`src/rtl/lvdc_mem_pkg.sv`:
```
// Shared definitions for the memory cycle sequencer: widths, requester
// indices, parameter defaults, sequencer states and the request payload.
package lvdc_mem_pkg;

  localparam int unsigned ADDR_W       = 9;
  localparam int unsigned NUM_REQ      = 3;
  localparam int unsigned ACC_CNT_W    = 4;
  localparam int unsigned STARVE_CNT_W = 3;

  // Requester positions inside the one-hot grant vector {P,D,I}
  localparam int unsigned REQ_I = 0;
  localparam int unsigned REQ_D = 1;
  localparam int unsigned REQ_P = 2;

  localparam int unsigned ACC_CYCLES_DEF   = 4;
  localparam int unsigned STARVE_LIMIT_DEF = 3;

  typedef enum logic [2:0] {
    ST_IDLE    = 3'd0,
    ST_LOAD    = 3'd1,
    ST_DECODE  = 3'd2,
    ST_ACCESS  = 3'd3,
    ST_RECOVER = 3'd4
  } state_t;

  // Address and direction captured from the winning requester
  typedef struct packed {
    logic [ADDR_W-1:0] addr;
    logic              wr;
  } req_t;

endpackage

```
`src/rtl/mem_arbiter.sv`:
```
// Combinational requester arbiter: fixed priority P > D > I, with the
// instruction fetch forced to win once it has been starved long enough.
// Ports:
//   req    in  [2:0]  request levels {P,D,I}
//   starve in  1      starvation counter has reached its limit
//   sel_c  out [2:0]  one-hot winner {P,D,I}, zero when nothing requests
module mem_arbiter
  import lvdc_mem_pkg::*;
(
  input  logic [NUM_REQ-1:0] req,
  input  logic               starve,
  output logic [NUM_REQ-1:0] sel_c
);

  // Priority select with instruction-fetch starvation override
  always_comb begin
    sel_c = '0;
    if (starve && req[REQ_I]) begin
      sel_c[REQ_I] = 1'b1;
    end else if (req[REQ_P]) begin
      sel_c[REQ_P] = 1'b1;
    end else if (req[REQ_D]) begin
      sel_c[REQ_D] = 1'b1;
    end else if (req[REQ_I]) begin
      sel_c[REQ_I] = 1'b1;
    end
  end

endmodule

```
`src/rtl/mem_cycle_sequencer.sv`:
```
// Memory cycle sequencer: arbitrates instruction, data and I/O requests and
// runs each granted access through LOAD, DECODE, ACCESS (ACC_CYCLES long)
// and RECOVER. A new grant may be taken directly out of RECOVER.
// Ports:
//   CLK, RESET            clock, synchronous active-high reset
//   IREQ/IADDR            instruction fetch request and address
//   DREQ/DADDR/DWR        data request, address and write flag
//   PREQ/PADDR/PWR        I/O request, address and write flag
//   A                     latched memory address
//   TA, DECEN, RD, WR     load strobe, decode enable, access strobes
//   GNT                   one-hot grant {P,D,I}
//   DONE, BUSY            completion pulse, not-idle indicator
module mem_cycle_sequencer
  import lvdc_mem_pkg::*;
#(
  parameter int unsigned ACC_CYCLES   = ACC_CYCLES_DEF,
  parameter int unsigned STARVE_LIMIT = STARVE_LIMIT_DEF
) (
  input  logic              CLK,
  input  logic              RESET,
  input  logic              IREQ,
  input  logic [ADDR_W-1:0] IADDR,
  input  logic              DREQ,
  input  logic [ADDR_W-1:0] DADDR,
  input  logic              DWR,
  input  logic              PREQ,
  input  logic [ADDR_W-1:0] PADDR,
  input  logic              PWR,
  output logic [ADDR_W-1:0] A,
  output logic              TA,
  output logic              DECEN,
  output logic              RD,
  output logic              WR,
  output logic [NUM_REQ-1:0] GNT,
  output logic              DONE,
  output logic              BUSY
);

  state_t                  state_q, state_nxt;
  logic [ACC_CNT_W-1:0]    acc_cnt_q;
  logic [STARVE_CNT_W-1:0] starve_cnt_q;
  logic                    wr_flag_q;
  logic [NUM_REQ-1:0]      sel_c;
  logic                    starve_hit;
  logic                    grant;
  logic                    wr_nxt;
  req_t                    sel_req;

  assign starve_hit = (starve_cnt_q == STARVE_CNT_W'(STARVE_LIMIT));

  mem_arbiter u_arb (
    .req    ({PREQ, DREQ, IREQ}),
    .starve (starve_hit),
    .sel_c  (sel_c)
  );

  // Next state, grant qualification and the winner's payload
  always_comb begin
    state_nxt = state_q;
    grant     = 1'b0;
    sel_req   = '{addr: IADDR, wr: 1'b0};
    if (sel_c[REQ_P]) begin
      sel_req = '{addr: PADDR, wr: PWR};
    end else if (sel_c[REQ_D]) begin
      sel_req = '{addr: DADDR, wr: DWR};
    end
    case (state_q)
      ST_IDLE: begin
        grant = |sel_c;
        if (grant) state_nxt = ST_LOAD;
      end
      ST_LOAD:   state_nxt = ST_DECODE;
      ST_DECODE: state_nxt = ST_ACCESS;
      ST_ACCESS: begin
        if (acc_cnt_q == '0) state_nxt = ST_RECOVER;
      end
      ST_RECOVER: begin
        grant     = |sel_c;
        state_nxt = grant ? ST_LOAD : ST_IDLE;
      end
      default: state_nxt = ST_IDLE;
    endcase
    wr_nxt = grant ? sel_req.wr : wr_flag_q;
  end

  // State, latched access context and registered Moore outputs
  always_ff @(posedge CLK) begin
    if (RESET) begin
      state_q      <= ST_IDLE;
      acc_cnt_q    <= '0;
      starve_cnt_q <= '0;
      wr_flag_q    <= 1'b0;
      A            <= '0;
      GNT          <= '0;
      TA           <= 1'b0;
      DECEN        <= 1'b0;
      RD           <= 1'b0;
      WR           <= 1'b0;
      DONE         <= 1'b0;
      BUSY         <= 1'b0;
    end else begin
      state_q <= state_nxt;
      if (grant) begin
        A         <= sel_req.addr;
        GNT       <= sel_c;
        wr_flag_q <= sel_req.wr;
        // Count grants that passed over a waiting instruction fetch
        if (IREQ && !sel_c[REQ_I]) begin
          if (!starve_hit) starve_cnt_q <= starve_cnt_q + STARVE_CNT_W'(1);
        end else begin
          starve_cnt_q <= '0;
        end
      end else if (state_nxt == ST_IDLE) begin
        GNT <= '0;
      end
      // Down-counter loaded on DECODE so ACCESS spans ACC_CYCLES cycles
      if (state_q == ST_DECODE) begin
        acc_cnt_q <= ACC_CNT_W'(ACC_CYCLES - 1);
      end else if (state_q == ST_ACCESS && acc_cnt_q != '0) begin
        acc_cnt_q <= acc_cnt_q - ACC_CNT_W'(1);
      end
      TA    <= (state_nxt == ST_LOAD);
      DECEN <= (state_nxt == ST_DECODE) || (state_nxt == ST_ACCESS);
      RD    <= (state_nxt == ST_ACCESS) && !wr_nxt;
      WR    <= (state_nxt == ST_ACCESS) && wr_nxt;
      DONE  <= (state_nxt == ST_RECOVER);
      BUSY  <= (state_nxt != ST_IDLE);
    end
  end

endmodule

```
`config.mk`:
```
export PLATFORM = asap7
export DESIGN_NAME = mem_cycle_sequencer
export DESIGN_NICKNAME = d
export VERILOG_FILES = /design/src/rtl/lvdc_mem_pkg.sv /design/src/rtl/mem_arbiter.sv /design/src/rtl/mem_cycle_sequencer.sv
export SDC_FILE = /design/constraint.sdc
export NUM_CORES = 1
export LEC_CHECK = 0
export ABC_AREA = 1
export BUFFER_PORTS_ARGS = -buffer_cell BUFx2_ASAP7_75t_R
export CAP_MARGIN = 20
export CORE_ASPECT_RATIO = 1.5
export CORE_MARGIN = 1.5
export CORE_UTILIZATION = 55
export CORNER = BC
export DETAILED_ROUTE_END_ITERATION = 12
export PLACE_DENSITY = 0.9
export REMOVE_ABC_BUFFERS = 1
export SYNTH_ARGS = -nofsm -noshare
export SYNTH_HDL_FRONTEND = slang
export SYNTH_SLANG_ARGS = --single-unit
```
`constraint.sdc`:
```
# times in ps, capacitances in fF
create_clock -name CLK -period 450 [get_ports CLK]
set_input_delay 90 -clock CLK [delete_from_list [all_inputs] [get_ports CLK]]
set_output_delay 90 -clock CLK [all_outputs]
set_load 1 [all_outputs]
```
==> results of run 1 <==
==> logic make-up (layout without fill, tap and decap cells) <==
kind of cell,Yosys count,after routing,synth area share
and+or+nand+nor,54,54,0.2335
AOI/OAI and AO/OA,60,60,0.2982
buffers and inverters,41,89,0.1121
DFF,27,27,0.3562
==> stage by stage <==
| stage | utilization | instance area, um^2 | hold WS, ps |
|---|---|---|---|
| 2_1_floorplan | - | 21.21 | 35.18 |
| 3_3_place_gp | 0.6850 | 26.56 | 36.63 |
| 3_5_place_dp | 0.6850 | 26.56 | 36.25 |
| 4_1_cts | 0.6925 | 26.86 | 37.92 |
| 5_1_grt | 0.6925 | 26.86 | 39.78 |
| 6_report | 0.6925 | 26.86 | 38.28 |
==> cell usage in the layout, fill, tap and decap left out, types with 2 or more instances in the layout <==
cell      count
BUFx2        55
INVx1        29
DFFHQNx1     27
AOI21x1      23
OAI21x1      14
AND2x2       13
NOR2x1       12
AO21x1       11
AND3x1       11
NAND2x1       9
OA21x2        8
INVx2         4
NAND2x2       4
NOR2x2        2
AO32x1        2
==> report_power, final <==
group           total, W  internal (W)  switching [W]
Clock          0.0000391     0.0000120      0.0000271
Sequential      0.000145      0.000129      0.0000159
Combinational   0.000144     0.0000614      0.0000825
==> critical path, delay by kind of cell (launching register included) <==
family / cells / cell delay, ps
flops: 1 / 53
buf+inv: 2 / 30
==> metal layers <==
layer	routed length [um]	vias to the layer above
M7	0	-
M6	0	0
M5	22	0
M4	56	23
M3	212	92
M2	137	831
M1	-	681
==> synthesized netlist by cell type (all sizes together) <==
cell,number
AO32,2
NOR2,14
AOI21,23
BUF,7
NAND2,13
AND4,1
OA211,1
DFFHQN,27
AND2,13
OAI22,1
INV,34
OR3,1
AO21,11
OAI21,14
NOR3,1
AND3,11
OA21,8
==> area by class of cell <==
class	count	area, um^2
timing repair buffer	51	3.718
tap	56	1.633
clock buffer	4	0.2916
sequential	27	7.873
multi-input combinational	114	11.75
inverter	34	1.589
fill	223	11.93
==> sequential cells by signal, indices dropped and copies added (netlist names) <==
name	count
GNT	3
acc_cnt_q	4
wr_flag_q	1
DONE	1
BUSY	1
WR	1
A	9
RD	1
starve_cnt_q	3
state_q	2
TA	1
==> path summary, 6_finish.rpt <==
| check | from | slack [ps] | to |
|---|---|---|---|
| worst max-delay path | state_q[1]$_SDFF_PP0_ | 240 | DECEN |
| worst max register to register | starve_cnt_q[0]$_SDFFE_PP0P_ | 257 | A[1]$_SDFFE_PP0P_ |
| worst min-delay path | starve_cnt_q[2]$_SDFFE_PP0P_ | 38 | starve_cnt_q[2]$_SDFFE_PP0P_ |
| worst min register to register | starve_cnt_q[2]$_SDFFE_PP0P_ | 38 | starve_cnt_q[2]$_SDFFE_PP0P_ |
==> run_results.csv, run 1 <==
group,metric,value,unit
status,outcome,"finished clean",
cts,clk_latency,37,ps
critical_path,crit_fanout,3,
cts,clockBufferDepth,2,
global_route,use_m2,0.1133,
critical_path,critPathArrivalTime,120,ps
floorplanning,rows,28,
yosys,synth_top_area_cell,"DFFHQNx1",
cts,htree_levels,1,
timing,tightest_slew,92.72,ps
yosys,ys_seq_area_frac,0.3562,
floorplanning,core,38.78,um^2
global_route,busiest_layer,"M3",
yosys,ys.warnings.count,1,
placement,portBuffers,51,
global_route,grt_pass1_wl,729,um
floorplanning,ios,52,
timing,post-route-min-period,210.5,ps
hold_path,hold_path_depth,1,
critical_path,path_cells,"INVx1 -> BUFx2",
yosys,yosys_register_bits,27,
critical_path,startpoint_type,"flop",
cts,cts_tree,"built",
global_route,grt_use_m3,0.1346,
global_route,grt_pass1_vias,1707,
finish,areaGrowthSynthToFinish,21.51,%
critical_path,criticalPathCategory,"reg -> out",
placement,gp_congestion,0.5300,
floorplanning,die_y,10.76,um
route,route.detailed.drc,0,
critical_path,cp.required,360,ps
cts,path_clk_slew,33,ps
floorplanning,die_w,8.176,um
cts,postCtsSetupBuffers,0,
route,wl,428,um
flow_run,cap_violations,0,
yosys,synth.area.top_cells,"DFFHQNx1 (36%), AOI21x1 (12%), OAI21x1 (7.4%)",
route,dr_total_vias,1627,
timing,setup_slack,239.5,ps
route,antenna_left,0,
critical_path,endpoint_kind,"output port",
critical_path,slowest_stage,"DFFHQNx1",
route,vias_per_cell,5.689,
yosys,synthDistinctLibCells,24,
power_and_ir_drop,p_per_area,12200,mW/mm^2
timing,drv_slew,0,
timing,fmax,4751,MHz
timing,setup_violations,0,
cts,cts_hold_buf,0,
finish,drive_above_1_share,0.3826,
timing,timing.final.crit_share,0.4677,
timing,rsz0062_at_grt,"no",
cts,cts_root_buffer,"BUFx2",
yosys,postSynthAreaPerCell,0.1214,um^2
power_and_ir_drop,finalPower,0.0003277,W
cts,clock-sinks,27,
route,drtPass1Iterations,3,
power_and_ir_drop,ir_drop,5.821,mV
global_route,grt.overflow.total,0,
route,wl_per_cell,1.497,um
global_route,grt.total_usage,0.06353,
timing,finClkSkew,3.219,ps
timing,final.setup.tns,0,ps
global_route,use_m4,0.03575,
timing,maxSlewHeadroom,0.7103,
cts,cts_inserted_buffers,3,
global_route,grt_max_degree,21,
critical_path,reg2reg_depth,5,
yosys,synthCells,182,
placement,hpwl,354.9,um
placement,place_ws,203.9,ps
route,drt-initial-drc-count,11,
yosys,syn-cell-area,22.10,um^2
floorplanning,dieArea,88.01,um^2
finish,num_antenna_cells,0,
placement,dp_cells,282,
power_and_ir_drop,leakage,14.98,nW
finish,final_nets,265,
finish,stdcell_count,286,
yosys,synth_top_area_share,0.3562,
floorplanning,start_util,0.5699,
hold_path,hold_class,"reg -> reg",
timing,hold_viol,0,
cts,cts_resized,0,
critical_path,cp_slowest_stage_delay,53,ps
No activity file was read; power rests on OpenSTA's default activity.
==> inputs of run 2 (changes only) <==
CORE_UTILIZATION = 47   (was 55)
PLACE_DENSITY = 0.82   (was 0.9)
clock period = 178 ps   (was 450 ps; I/O delays follow)
==> run_results.csv, run 2 (synthesized netlist as in run 1, its figures left out) <==
group,metric,value,unit
finish,regMostFlops,"A",
critical_path,endpoint_kind,"flop",
cts,postCtsSetupBuffers,0,
power_and_ir_drop,leakage,15.52,nW
floorplanning,die_y,11.40,um
timing,fmax,6026,MHz
timing,tightest_slew,51.68,ps
finish,stdcell_count,296,
critical_path,crit_fanout,11,
cts,cts_resized,0,
global_route,use_m2,0.1005,
timing,drv_slew,0,
cts,cts_inserted_buffers,3,
floorplanning,start_util,0.4906,
cts,cts_root_buffer,"BUFx2",
timing,timing.final.crit_share,0.9322,
cts,htree_levels,1,
global_route,grt_pass1_wl,737,um
timing,rsz0062_at_grt,"no",
critical_path,r2r-start,"starve_cnt_q[0]$_SDFFE_PP0P_",
route,antenna_left,0,
timing,hold_viol,0,
finish,final_nets,271,
cts,cts_hold_buf,0,
route,wl,437,um
floorplanning,ios,52,
status,outcome,"finished clean",
critical_path,critPathLaunch,"starve_cnt_q[0]$_SDFFE_PP0P_",
floorplanning,rows,30,
cts,path_clk_slew,33,ps
timing,final.setup.tns,0,ps
floorplanning,dieArea,98.02,um^2
placement,portBuffers,51,
global_route,grt_max_degree,21,
timing,maxSlewHeadroom,0.8385,
finish,largest_reg_flops,9,
cts,clock-sinks,27,
route,dr_total_vias,1611,
timing,setup_violations,0,
critical_path,cp_slowest_stage_delay,50,ps
finish,drive_above_1_share,0.3983,
global_route,busiest_layer,"M3",
finish,num_antenna_cells,0,
global_route,use_m4,0.04228,
placement,dp_cells,292,
hold_path,hold_start,"PADDR[4]",
critical_path,cp.required,207,ps
route,wl_per_cell,1.476,um
global_route,grt_use_m3,0.1146,
critical_path,critPathTopFamily,"simple AND/OR/NAND/NOR gates",
flow_run,cap_violations,0,
critical_path,slowest_stage,"DFFHQNx1",
cts,cts_tree,"built",
critical_path,path_cells,"NOR2x1 -> NAND2x2 -> BUFx3 -> AND3x1 -> OAI21x1 -> AOI21x1",
critical_path,critPathArrivalTime,195,ps
route,route.detailed.drc,0,
floorplanning,core,45.05,um^2
placement,hpwl,374,um
finish,areaGrowthSynthToFinish,24.41,%
placement,gp_congestion,0.5230,
critical_path,path_buf_inv,1,
cts,clk_latency,38,ps
global_route,grt_pass1_vias,1656,
power_and_ir_drop,p_per_area,30620,mW/mm^2
route,drtPass1Iterations,3,
global_route,grt.overflow.total,0,
floorplanning,die_w,8.599,um
route,vias_per_cell,5.443,
critical_path,startpoint_type,"flop",
power_and_ir_drop,ir_drop,12.10,mV
global_route,grt.total_usage,0.05720,
hold_path,hold_class,"in -> reg",
timing,post-route-min-period,165.9,ps
finish,final_cell_mix,"BUFx2 (55), INVx1 (29), DFFHQNx1 (27), AOI21x1 (23), OAI21x1 (14)",
timing,finClkSkew,3.012,ps
finish,layout_commonest_cell,"BUFx2",
cts,clockBufferDepth,2,
finish,fillers,261,
finish,reg_top3,"A x9, acc_cnt_q x4",
route,drt-initial-drc-count,13,
critical_path,criticalPathCategory,"reg -> reg",
==> run 2: worst paths after layout <==
kind | to | slack, ps | depth (start not counted)
worst max-delay path | A[0]$_SDFFE_PP0P_ | 12 | 6
worst min-delay path | A[4]$_SDFFE_PP0P_ | 9 | 3
worst max register to register | A[0]$_SDFFE_PP0P_ | 12 | 6
worst min register to register | GNT[1]$_SDFFE_PP0P_ | 38 | 1
==> run 2: stage by stage <==
stage / util / area, um^2 / hold slack [ps] / power, W / setup WS (ps)
finish: 0.6104 / 27.50 / 9.449 / 0.0008419 / 12.06
detailed placement: 0.6039 / 27.21 / 36.52 / 0.0007548 / 13.73
floorplan: - / 21.21 / 30.33 / 0.0006484 / 3.547
global placement: 0.6039 / 27.21 / 36.51 / 0.0007523 / 15.24
CTS: 0.6104 / 27.50 / 9.432 / 0.0008460 / 12.98
global route: 0.6104 / 27.50 / 8.461 / 0.0008721 / 3.746
==> run 2: worst min-delay path, cell delays in order <==
cell and delay [ps]:
BUFx2 11, AOI21x1 8, AOI21x1 7
==> run 2: where the power goes <==
group          leakage [nW]  switching (W)  internal (W)
Sequential             4.37      0.0000372      0.000326
Combinational          11.0       0.000214      0.000164
Clock                 0.174      0.0000701     0.0000303
Total                  15.5       0.000322      0.000520
==> run 2: layout make-up <==
| cell class | instances | area [um^2] | share of cell area |
|---|---|---|---|
| Multi-Input combinational cell | 114 | 11.75 | 0.4274 |
| Sequential cell | 27 | 7.873 | 0.2863 |
| Timing Repair Buffer | 57 | 4.243 | 0.1543 |
| Tap cell | 60 | 1.750 | 0.06363 |
| Inverter | 34 | 1.589 | 0.05779 |
| Clock buffer | 4 | 0.2916 | 0.01060 |
==> run 2: routing by layer <==
metal,wire (um),share of wire
M7,0,0
M3,204,0.47
M6,0,0
M4,60,0.14
M5,18,0.041
M2,155,0.35
